$ cat src/rtl/mux_sel_pkg.sv
// rtl/mux_sel_pkg.sv - shared types and default widths for the mux select sequencer
//
// Holds the sequencer state encoding and the default operand widths used by
// mux_sel_seq.

package mux_sel_pkg;

  localparam int DWELL_W_DEF = 8;
  localparam int CNT_W_DEF   = 8;

  typedef enum logic [1:0] {
    IDLE = 2'd0,
    RUN  = 2'd1,
    DONE = 2'd2
  } state_e;

endpackage

$ cat src/rtl/dwell_timer.sv
// rtl/dwell_timer.sv - reloadable dwell down-counter with one-cycle expire pulse
//
// Ports:
//   clk        rising-edge clock
//   rst_n      asynchronous active-low reset
//   load_i     latch period_i (zero treated as one) and restart the count
//   en_i       count enable; counter holds while low
//   period_i   dwell period in cycles
//   expire_o   high in the last cycle of each period while enabled

module dwell_timer #(
  parameter int W = 8
) (
  input  logic         clk,
  input  logic         rst_n,
  input  logic         load_i,
  input  logic         en_i,
  input  logic [W-1:0] period_i,
  output logic         expire_o
);

  logic [W-1:0] period_q;
  logic [W-1:0] cnt_q;
  logic [W-1:0] period_eff;

  // A zero dwell would never expire; the shortest meaningful period is one.
  assign period_eff = (period_i == '0) ? W'(1) : period_i;

  always_ff @(posedge clk or negedge rst_n) begin
    if (!rst_n) begin
      period_q <= '0;
      cnt_q    <= '0;
    end else if (load_i) begin
      period_q <= period_eff;
      cnt_q    <= period_eff;
    end else if (en_i) begin
      if (cnt_q == W'(1)) begin
        cnt_q <= period_q;
      end else begin
        cnt_q <= cnt_q - W'(1);
      end
    end
  end

  assign expire_o = en_i && (cnt_q == W'(1));

endmodule

$ cat src/rtl/mux_sel_seq.sv
// rtl/mux_sel_seq.sv - timed select-line toggler for a downstream 1-bit mux
//
// Ports:
//   clk, rst_n   clock and asynchronous active-low reset
//   start        begin a sequence (sampled only when idle)
//   stop         abort a running sequence (stop beats start when idle)
//   dwell        cycles each select value is held (0 behaves as 1)
//   n_toggles    number of select toggles to perform
//   x            registered mux select (1 selects a, 0 selects b)
//   busy         registered, high while the sequence runs
//   done         registered one-cycle pulse on normal completion
//   toggle_cnt   toggles performed in the current or last sequence (saturating)
//
// Build option: MUX_SEL_SEQ_CONTINUOUS_EN makes n_toggles=0 toggle
// indefinitely until stop instead of finishing after one dwell period.

module mux_sel_seq
  import mux_sel_pkg::*;
#(
  parameter int DWELL_W = DWELL_W_DEF,
  parameter int CNT_W   = CNT_W_DEF
) (
  input  logic               clk,
  input  logic               rst_n,
  input  logic               start,
  input  logic               stop,
  input  logic [DWELL_W-1:0] dwell,
  input  logic [CNT_W-1:0]   n_toggles,
  output logic               x,
  output logic               busy,
  output logic               done,
  output logic [CNT_W-1:0]   toggle_cnt
);

  state_e           state_q, state_d;
  logic [CNT_W-1:0] n_q, n_d;
  logic [CNT_W-1:0] cnt_q, cnt_d;
  logic             x_q, x_d;
  logic             busy_q, busy_d;
  logic             done_q, done_d;
  logic             accept;
  logic             expire;
  logic             last_toggle;

  assign accept = (state_q == IDLE) && start && !stop;

  dwell_timer #(
    .W(DWELL_W)
  ) u_dwell_timer (
    .clk      (clk),
    .rst_n    (rst_n),
    .load_i   (accept),
    .en_i     (state_q == RUN),
    .period_i (dwell),
    .expire_o (expire)
  );

  // The period that expires with all N toggles already made is the final
  // hold period; the sequence then finishes instead of toggling again.
`ifdef MUX_SEL_SEQ_CONTINUOUS_EN
  assign last_toggle = (cnt_q == n_q) && (n_q != '0);
`else
  assign last_toggle = (cnt_q == n_q);
`endif

  always_comb begin
    state_d = state_q;
    n_d     = n_q;
    cnt_d   = cnt_q;
    x_d     = x_q;
    case (state_q)
      IDLE: begin
        x_d = 1'b0;
        if (accept) begin
          state_d = RUN;
          n_d     = n_toggles;
          cnt_d   = '0;
        end
      end
      RUN: begin
        if (stop) begin
          state_d = IDLE;
          x_d     = 1'b0;
        end else if (expire) begin
          if (last_toggle) begin
            state_d = DONE;
          end else begin
            x_d = ~x_q;
            if (cnt_q != '1) begin
              cnt_d = cnt_q + CNT_W'(1);
            end
          end
        end
      end
      DONE: begin
        state_d = IDLE;
        x_d     = 1'b0;
      end
      default: begin
        state_d = IDLE;
        x_d     = 1'b0;
      end
    endcase
    // Status flags are registered from the next state so they line up
    // with the state and never glitch.
    busy_d = (state_d == RUN);
    done_d = (state_d == DONE);
  end

  always_ff @(posedge clk or negedge rst_n) begin
    if (!rst_n) begin
      state_q <= IDLE;
      n_q     <= '0;
      cnt_q   <= '0;
      x_q     <= 1'b0;
      busy_q  <= 1'b0;
      done_q  <= 1'b0;
    end else begin
      state_q <= state_d;
      n_q     <= n_d;
      cnt_q   <= cnt_d;
      x_q     <= x_d;
      busy_q  <= busy_d;
      done_q  <= done_d;
    end
  end

  assign x          = x_q;
  assign busy       = busy_q;
  assign done       = done_q;
  assign toggle_cnt = cnt_q;

endmodule

$ cat config.mk
export PLATFORM = asap7
export DESIGN_NAME = mux_sel_seq
export DESIGN_NICKNAME = d
export VERILOG_FILES = /design/src/rtl/mux_sel_pkg.sv /design/src/rtl/dwell_timer.sv /design/src/rtl/mux_sel_seq.sv
export SDC_FILE = /design/constraint.sdc
export NUM_CORES = 1
export LEC_CHECK = 0
export BUFFER_PORTS_ARGS = -buffer_cell BUFx2_ASAP7_75t_R
export CORE_MARGIN = 1
export CORE_UTILIZATION = 25
export CORNER = WC
export DETAILED_ROUTE_END_ITERATION = 10
export GPL_ROUTABILITY_DRIVEN = 0
export GPL_TIMING_DRIVEN = 0
export PLACE_DENSITY = 0.44
export SLEW_MARGIN = 20
export SYNTH_ARGS = -nofsm -noshare
export SYNTH_HDL_FRONTEND = slang
export SYNTH_SLANG_ARGS = --single-unit
$ cat constraint.sdc
# times in ps, capacitances in fF
create_clock -name clk -period 800 [get_ports clk]
set_input_delay 240 -clock clk [delete_from_list [all_inputs] [get_ports clk]]
set_output_delay 240 -clock clk [all_outputs]
set_load 5 [all_outputs]
==> impl_metrics.toml, run 1 <==
[clock_tree]
clkTransAtPathRegs_ps = 37
cts.sinks = 35
h-tree-depth = 2
postCtsHoldBufs = 0
cts-resized-gates = 0
insertion_delay_ps = 82
cts_buffers = 5
cts_tree = "built"
cts_setup_buffers = 0
root_buffer = "BUFx4"
clockBufferDepth = 2

[power]
p_int_mw = 0.0779
power_density_nw_per_um2 = 3210
p_sw_mw = 0.0371
p_comb_frac = 0.309
p_sw_frac = 0.321
pwr-share-clk = 0.271
p_leak_nw = 366
vdd_drop_max_uv = 1010
power_frac_seq = 0.420

[detailed_routing]
drc_errors = 0
ant_nets = 0
m2_length_um = 289
drtIter0Drc = 36
wirelength_um = 658
drt-vias-per-instance = 5.80
first_pass_iters = 4
post_drt_wl_per_cell_um = 1.86
wl_m4_um = 32
vias = 2052
m3_length_um = 314

[timing]
setup_violations = 0
slew_viol_final = 0
finalHoldViolCount = 0
relSlewSlack = 0.648
max_slew.worst_pin.slew_ps = 113
finalCritPeriodShare = 0.673
rsz0062_at_grt = "false"
fmax_mhz = 1860
setup_tns_ps = 0
fin_ws_ps = 262
fin_worst_skew_ps = 5.92
period_needed_ps = 538

[final_layout]
n_antenna_cell = 0
fillCellCount = 591
fin_nets = 295
final_util = 0.320
final_layout_size_suffix_gt1_frac = 0.366
areaGrowthSynthToFinish_pct = 25.3

[worst_setup_path]
critPathArrivalTime_ps = 298
end_kind = "output pin"
crit_slowest_cell = "DFFASRHQNx1"
path_cells = "INVx1 -> BUFx2"
r2r_cells = 5
crit_path_max_incr_delay_ps = 120
crit_required_ps = 560
crit_path_start_kind = "register"
critPathKind = "register to output pin"
cp_max_fo = 4

[hold_path]
hp-class = "register to register"
hold_path_depth = 2

[placement]
dp_hpwl_um = 476
pre_cts_slack_ps = 248
io_buffers = 30

[logic_synthesis]
synth_area_leaders = "DFFASRHQNx1, AO21x1, AND2x2"
yosys_warnings = 1
postSynthCellCount = 202
syn-cell-area_um2 = 28.7
synthTopCellsByCount = "DFFASRHQNx1, AO21x1, INVx1"
synthArstFlopShare = 1.00
synth_top_area_frac = 0.462
synth_cell_types = 27
synth_flop_cell = "DFFASRHQNx1"
yosysTopAreaCell = "DFFASRHQNx1"
synth.avg_cell_area_um2 = 0.142
ys_ff_latch = 35
yosysMostFrequentCell = "DFFASRHQNx1"
yosysSeqAreaShare = 0.462

[global_routing]
grt_pass1_vias = 2023
grt-ovfl-total = 0
grt_pass1_wl_um = 1050
grt_usage = 0.0519
grt_max_degree = 15

[floorplanning]
rows = 39
ios = 31
die_h_um = 12.7
initial_core_util = 0.255
dieArea_um2 = 162
coreArea_um2 = 113
die_w_um = 12.7

[run_status]
status = "completed"

[job]
maxCapViolCount = 0
routing by layer:
metal / track usage / share of wire / vias to the layer above
M1: - / - / 800
M2: 0.120 / 0.44 / 1161
M3: 0.101 / 0.48 / 70
M4: 0.0173 / 0.049 / 21
M5: 0.0171 / 0.032 / 0
M6: 0 / 0 / 0
M7: 0 / 0 / -
final timing paths:
path                                           start                   endpoint  slack [ps]
setup / recovery                       toggle_cnt[6]              toggle_cnt[6]         262
hold / removal             u_dwell_timer.period_q[4]  u_dwell_timer.period_q[4]         103
setup reg to reg                       toggle_cnt[0]              toggle_cnt[6]         336
hold reg to reg            u_dwell_timer.period_q[4]  u_dwell_timer.period_q[4]         103
max in group asynchronous                      rst_n              toggle_cnt[5]         512
min in group asynchronous                      rst_n     u_dwell_timer.cnt_q[3]         158
cells in the final DEF (no fill, tap or decap):
master and instances:
OR4x1 5, OA21x2 5, INVx2 1, BUFx4 5
OR5x1 1, AOI211x1 2, AND3x1 6, AND4x2 4
AO21x2 7, OA211x2 1, AND5x1 3, XOR2x2 9
AO221x1 3, AO222x2 3, BUFx6f 2, OR2x2 1
TIEHIx1 35, DFFASRHQNx1 35, AO21x1 31, INVx3 1
AND4x1 4, INVx1 28, BUFx2 36, NOR2x1 11
NAND2x1 4, OR3x1 5, BUFx10 2, XNOR2x2 4
BUFx8 1, AND2x2 19, OAI21x1 2
power by group through the flow:
stage               combinational [mW]  sequential, mW  clock (mW)
floorplan                       0.0297          0.0482           0
global placement                0.0352          0.0495           0
detailed placement              0.0358          0.0493           0
CTS                             0.0359          0.0485      0.0320
global route                    0.0378          0.0491      0.0335
finish                          0.0357          0.0484      0.0313
registers in the layout (all words and copies together), names as in the netlist:
name / cells
n_q: 8
toggle_cnt: 8
u_dwell_timer.cnt_q: 8
u_dwell_timer.period_q: 8
busy: 1
done: 1
x: 1
critical path, delay by kind of cell (launching register included):
kind / cells / cell delay, ps
flip-flops: 1 / 120
buffers and inverters: 2 / 95
metrics by stage:
step	total power, mW	std cells	cell area (µm²)	hold WS (ps)
after floorplan	0.0779	236	30.2	99.5
after global placement	0.0847	344	34.7	103
after detailed placement	0.0850	346	35.0	103
after CTS	0.116	354	36.0	103
after global routing	0.120	354	36.0	108
final	0.115	354	36.0	103
cell type report:
| type | instances | area (µm²) | area share |
|---|---|---|---|
| buffer | 7 | 0.583 | 0.0162 |
| clock buffer | 7 | 0.889 | 0.0247 |
| clock inverter | 1 | 0.0729 | 0.00203 |
| inverter | 29 | 1.28 | 0.0356 |
| multi-input combinational | 130 | 13.6 | 0.377 |
| sequential | 35 | 13.3 | 0.369 |
| tap | 78 | 2.27 | 0.0632 |
| tie | 35 | 1.53 | 0.0425 |
| timing repair buffer | 32 | 2.54 | 0.0705 |
cells by family after synthesis:
logic type,synth area share
other cells,0.00152
xor+xnor,0.0726
compound gates,0.195
buf+inv,0.0649
simple gates,0.204
flops,0.462
No activity file was read; power rests on OpenSTA's default activity.
==> inputs of run 2 (changes only) <==
--- a/config.mk
+++ b/config.mk
@@ -12,7 +12,7 @@
 export DETAILED_ROUTE_END_ITERATION = 10
 export GPL_ROUTABILITY_DRIVEN = 0
 export GPL_TIMING_DRIVEN = 0
-export PLACE_DENSITY = 0.44
+export PLACE_DENSITY = 0.46
 export SLEW_MARGIN = 20
 export SYNTH_ARGS = -nofsm -noshare
 export SYNTH_HDL_FRONTEND = slang
==> constraint.sdc (replaced) <==
# times in ps, capacitances in fF
create_clock -name clk -period 450 [get_ports clk]
set_input_delay 135 -clock clk [delete_from_list [all_inputs] [get_ports clk]]
set_output_delay 135 -clock clk [all_outputs]
set_load 5 [all_outputs]
==> run 2 against run 1 <==
Against the previous run:
- sequential cell count did not move
- wire length fell by 2.7%
- final cell count rose by 1.4%
- critical path type is now register to register
==> impl_metrics.toml, run 2 (same netlist as run 1, synthesis figures left out) <==
[run_status]
status = "completed"

[power]
power_frac_seq = 0.430
p_leak_nw = 372
p_comb_frac = 0.317
p_sw_mw = 0.0638
p_sw_frac = 0.320
pwr-share-clk = 0.253
p_int_mw = 0.136
power_density_nw_per_um2 = 5510
vdd_drop_max_uv = 1640

[timing]
finalHoldViolCount = 0
slew_viol_final = 0
fin_worst_skew_ps = 5.03
relSlewSlack = 0.656
period_needed_ps = 438
max_slew.worst_pin.slew_ps = 110
fmax_mhz = 2280
rsz0062_at_grt = "false"
fin_ws_ps = 11.8
finalCritPeriodShare = 0.974
whs_ps = 58.3
setup_violations = 0

[worst_setup_path]
crit_required_ps = 506
cp_top_family = "flip-flops"
cp.depth = 7
timing.rr.end = "toggle_cnt[2]"
cp_max_fo = 8
critPathKind = "register to register"
end_kind = "register"
crit_path_start_kind = "register"
crit_path_max_incr_delay_ps = 107
reg2reg_slack_ps = 12
critPathArrivalTime_ps = 494
path_cells = "BUFx3 -> XOR2x2 -> OR4x1 -> OA211x2 -> BUFx6f -> AND5x1 -> AO21x2"
crit_slowest_cell = "DFFASRHQNx1"
r2r_cells = 7
worst-path-buf-inv = 2
r2r-start = "toggle_cnt[0]"

[floorplanning]
rows = 39
die_h_um = 12.7
die_w_um = 12.7
initial_core_util = 0.255
dieArea_um2 = 162
ios = 31
coreArea_um2 = 113

[final_layout]
areaGrowthSynthToFinish_pct = 26.1
final_layout_size_suffix_gt1_frac = 0.377
fin_nets = 300
final_util = 0.322
n_antenna_cell = 0
final_common_cell = "BUFx2"
final_area_um2 = 36.2
stdcell_count = 359
layout_common_cells = "BUFx2, DFFASRHQNx1, TIEHIx1"

[detailed_routing]
ant_nets = 0
post_drt_wl_per_cell_um = 1.78
drtIter0Drc = 48
drt-vias-per-instance = 5.82
drc_errors = 0
first_pass_iters = 4
vias = 2090
wirelength_um = 640

[placement]
place_area_um2 = 35.0
dp_cells = 346
io_buffers = 30
pre_cts_slack_ps = -15.9
dp_hpwl_um = 477

[global_routing]
grt-ovfl-total = 0
grt_max_degree = 14
grt_pass1_vias = 2030
grt_pass1_wl_um = 1000
grt_usage = 0.0493

[hold_path]
hp-class = "primary input to async pin"

[clock_tree]
clockBufferDepth = 2
cts.sinks = 35
clkTransAtPathRegs_ps = 34
h-tree-depth = 2
cts_tree = "built"
cts_buffers = 5
root_buffer = "BUFx4"
insertion_delay_ps = 80
cts-resized-gates = 0
postCtsHoldBufs = 0

[job]
maxCapViolCount = 0
run 2: cell count changes in the layout (fill, tap and decap cells not counted), sizes merged:
cell	before	now
INV	30	29
BUF	46	52
run 2: layout make-up:
cell class	count	area [µm²]
fillers	574	76.3
multi-input cells	130	13.6
flip-flops and latches	35	13.3
repair buffers	37	2.89
well taps	78	2.27
tie cells	35	1.53
inverters	29	1.28
clock buffers	8	0.860
plain buffers	7	0.583
run 2: per-layer routing:
layer  routed length, µm  GRT usage  vias up
M7                     0          0        -
M6                     0          0        0
M5                    20     0.0146        0
M4                    42     0.0188       22
M3                   310     0.0977       82
M2                   266      0.110     1176
M1                     -          -      810
run 2: how the worst max path moves through the flow:
stage,endpoint,startpoint,slack (ps)
3_5_place_dp,toggle_cnt[6],toggle_cnt[0],-16
4_1_cts,toggle_cnt[6],toggle_cnt[0],5
6_report,toggle_cnt[2],toggle_cnt[0],12
5_1_grt,toggle_cnt[2],u_dwell_timer.cnt_q[0],1
3_3_place_gp,toggle_cnt[6],toggle_cnt[0],-16
2_1_floorplan,toggle_cnt[6],toggle_cnt[0],23
run 2: through the flow:
stage | setup TNS [ps] | total power, mW
floorplan | 0 | 0.138
global placement | -81.8 | 0.150
detailed placement | -83.2 | 0.150
CTS | 0 | 0.202
global route | 0 | 0.209
finish | 0 | 0.200
run 2: power groups by stage:
| stage | sequential [mW] | combinational (mW) | clock (mW) |
|---|---|---|---|
| after floorplan | 0.0856 | 0.0526 | 0 |
| after global placement | 0.0879 | 0.0623 | 0 |
| after detailed placement | 0.0874 | 0.0631 | 0 |
| after CTS | 0.0859 | 0.0638 | 0.0521 |
| after global routing | 0.0870 | 0.0669 | 0.0549 |
| final | 0.0858 | 0.0633 | 0.0506 |
run 2: timing repair:
action | in CTS | in global routing
hold endpoints to repair | 0 | 0
setup buffers | 5 | 0
pin swaps | 0 | 1
endpoints found under the setup margin | 7 | 3
run 2: worst register-to-register path: stages (launching register included):
cell and delay [ps]:
DFFASRHQNx1 107, BUFx3 45, XOR2x2 49, OR4x1 42
OA211x2 53, BUFx6f 30, AND5x1 62, AO21x2 27
==> inputs of run 3 (changes only) <==
--- a/config.mk
+++ b/config.mk
@@ -5,14 +5,16 @@
 export SDC_FILE = /design/constraint.sdc
 export NUM_CORES = 1
 export LEC_CHECK = 0
+export ABC_CLOCK_PERIOD_IN_PS = 417
 export BUFFER_PORTS_ARGS = -buffer_cell BUFx2_ASAP7_75t_R
 export CORE_MARGIN = 1
 export CORE_UTILIZATION = 25
 export CORNER = WC
+export CTS_BUF_LIST = BUFx16f_ASAP7_75t_R
 export DETAILED_ROUTE_END_ITERATION = 10
 export GPL_ROUTABILITY_DRIVEN = 0
 export GPL_TIMING_DRIVEN = 0
-export PLACE_DENSITY = 0.46
+export PLACE_DENSITY = 0.44
 export SLEW_MARGIN = 20
 export SYNTH_ARGS = -nofsm -noshare
 export SYNTH_HDL_FRONTEND = slang
==> constraint.sdc (replaced) <==
# times in ps, capacitances in fF
create_clock -name clk -period 417 [get_ports clk]
set_input_delay 125.1 -clock clk [delete_from_list [all_inputs] [get_ports clk]]
set_output_delay 125.1 -clock clk [all_outputs]
set_load 5 [all_outputs]
==> run 3 against run 2 <==
Against the previous run:
- non-clock buffer count grew 9
- register-to-register slack is essentially flat
- wire length grew 5.0%
- sequential power grew 8.2%
- sequential cell count is the same
- first-iteration DRC count grew 10%
- combinational power grew 17%
- critical path depth shrank 2
- fmax grew 7.9%
- total power grew 33%
- sequential share of layout area shrank 1.7 points
- highest routed layer unchanged
==> impl_metrics.toml, run 3 (same netlist as run 1, synthesis figures left out) <==
[timing]
rsz0062_at_grt = "false"
relSlewSlack = 0.654
finalHoldViolCount = 0
whs_ps = 75.5
fmax_mhz = 2460
finalCritPeriodShare = 0.974
slew_viol_final = 0
fin_worst_skew_ps = 2.61
period_needed_ps = 406
setup_violations = 0
max_slew.worst_pin.slew_ps = 111

[worst_setup_path]
crit_slowest_cell = "DFFASRHQNx1"
end_kind = "register"
r2r-start = "done"
cp_max_fo = 9
reg2reg_slack_ps = 11
crit_path_max_incr_delay_ps = 110
path_cells = "INVx1 -> OR4x1 -> AND2x2 -> AO21x1 -> AO222x2"
r2r_cells = 5
critPathArrivalTime_ps = 450
timing.rr.end = "u_dwell_timer.cnt_q[4]"
worst-path-buf-inv = 1
critPathLaunch = "done"
critPathKind = "register to register"
crit_required_ps = 461
cp_top_family = "simple AND/OR/NAND/NOR gates"
crit_path_start_kind = "register"

[final_layout]
areaGrowthSynthToFinish_pct = 32.3
fillCellCount = 571
fin_nets = 309
n_antenna_cell = 0
multi_input_area_um2 = 13.7
final_common_cell = "BUFx2"
final_util = 0.338
regArea_um2 = 13.3
layout_common_cells = "BUFx2, DFFASRHQNx1, TIEHIx1"
stdcell_count = 368
final_area_um2 = 38.0
final_layout_size_suffix_gt1_frac = 0.397

[detailed_routing]
drtIter0Drc = 53
vias = 2172
post_drt_wl_per_cell_um = 1.83
wirelength_um = 672
ant_nets = 0
first_pass_iters = 2
drt-vias-per-instance = 5.90
drc_errors = 0

[placement]
place_area_um2 = 35.0
io_buffers = 30
dp_hpwl_um = 481
dp_cells = 346

[power]
vdd_drop_max_uv = 2540
p_leak_nw = 406
power_density_nw_per_um2 = 7000
finalPower_mw = 0.266

[global_routing]
grt-ovfl-total = 0
grt_pass1_vias = 2041
grt_pass1_wl_um = 1040
grt_max_degree = 16
grt_usage = 0.0510

[floorplanning]
initial_core_util = 0.255
dieArea_um2 = 162
coreArea_um2 = 113
die_w_um = 12.7
rows = 39
ios = 31
die_h_um = 12.7

[clock_tree]
postCtsHoldBufs = 0
clkTransAtPathRegs_ps = 15
insertion_delay_ps = 55
cts.sinks = 35
cts_tree = "built"
root_buffer = "BUFx16f"
h-tree-depth = 2
cts_buffers = 5
clockBufferDepth = 2

[job]
maxCapViolCount = 0

[run_status]
status = "completed"

[hold_path]
hp-class = "primary input to async pin"
run 3: metal layers:
| layer | vias up | track usage | wire length, µm |
|---|---|---|---|
| M4 | 17 | 0.0181 | 32 |
| M6 | 0 | 0 | 0 |
| M7 | - | 0 | 0 |
| M5 | 0 | 0.0144 | 19 |
| M2 | 1259 | 0.112 | 287 |
| M3 | 68 | 0.105 | 333 |
| M1 | 828 | - | - |
run 3: repair_timing:
action / in CTS / in global routing
endpoints found under the setup margin: 9 / 5
setup buffers: 15 / 1
cloned: 0 / 0
gates resized for setup: 1 / 2
pin swaps: 6 / 2
run 3: area by class of cell:
cell class / instances / area share
Tap cell: 78 / 0.0598
Buffer: 6 / 0.0119
Multi-Input combinational cell: 130 / 0.361
Clock buffer: 5 / 0.0422
Timing Repair Buffer: 47 / 0.0978
Tie cell: 35 / 0.0403
Sequential cell: 35 / 0.349
Clock inverter: 3 / 0.00422
Inverter: 29 / 0.0337
run 3: power by group:
part	leakage (nW)	internal (mW)	switching (mW)
sequential	76.7	0.0808	0.0119
clock	37.1	0.0658	0.0336
combinational	293	0.0408	0.0328
run 3: metrics by stage:
stage	worst slack, ps	setup TNS [ps]
global route	0.380	0
global placement	-40.7	-322
detailed placement	-41.4	-317
floorplan	0.0564	0
CTS	3.42	0
finish	11.0	0
run 3: worst max-delay path by stage:
stage               cells past startpoint                     end  slack, ps
CTS                                     7           toggle_cnt[2]          3
finish                                  5  u_dwell_timer.cnt_q[4]         11
global route                            5  u_dwell_timer.cnt_q[4]        0.4
detailed placement                      5           toggle_cnt[6]        -41
global placement                        5           toggle_cnt[6]        -41
floorplan                               5           toggle_cnt[6]       0.06
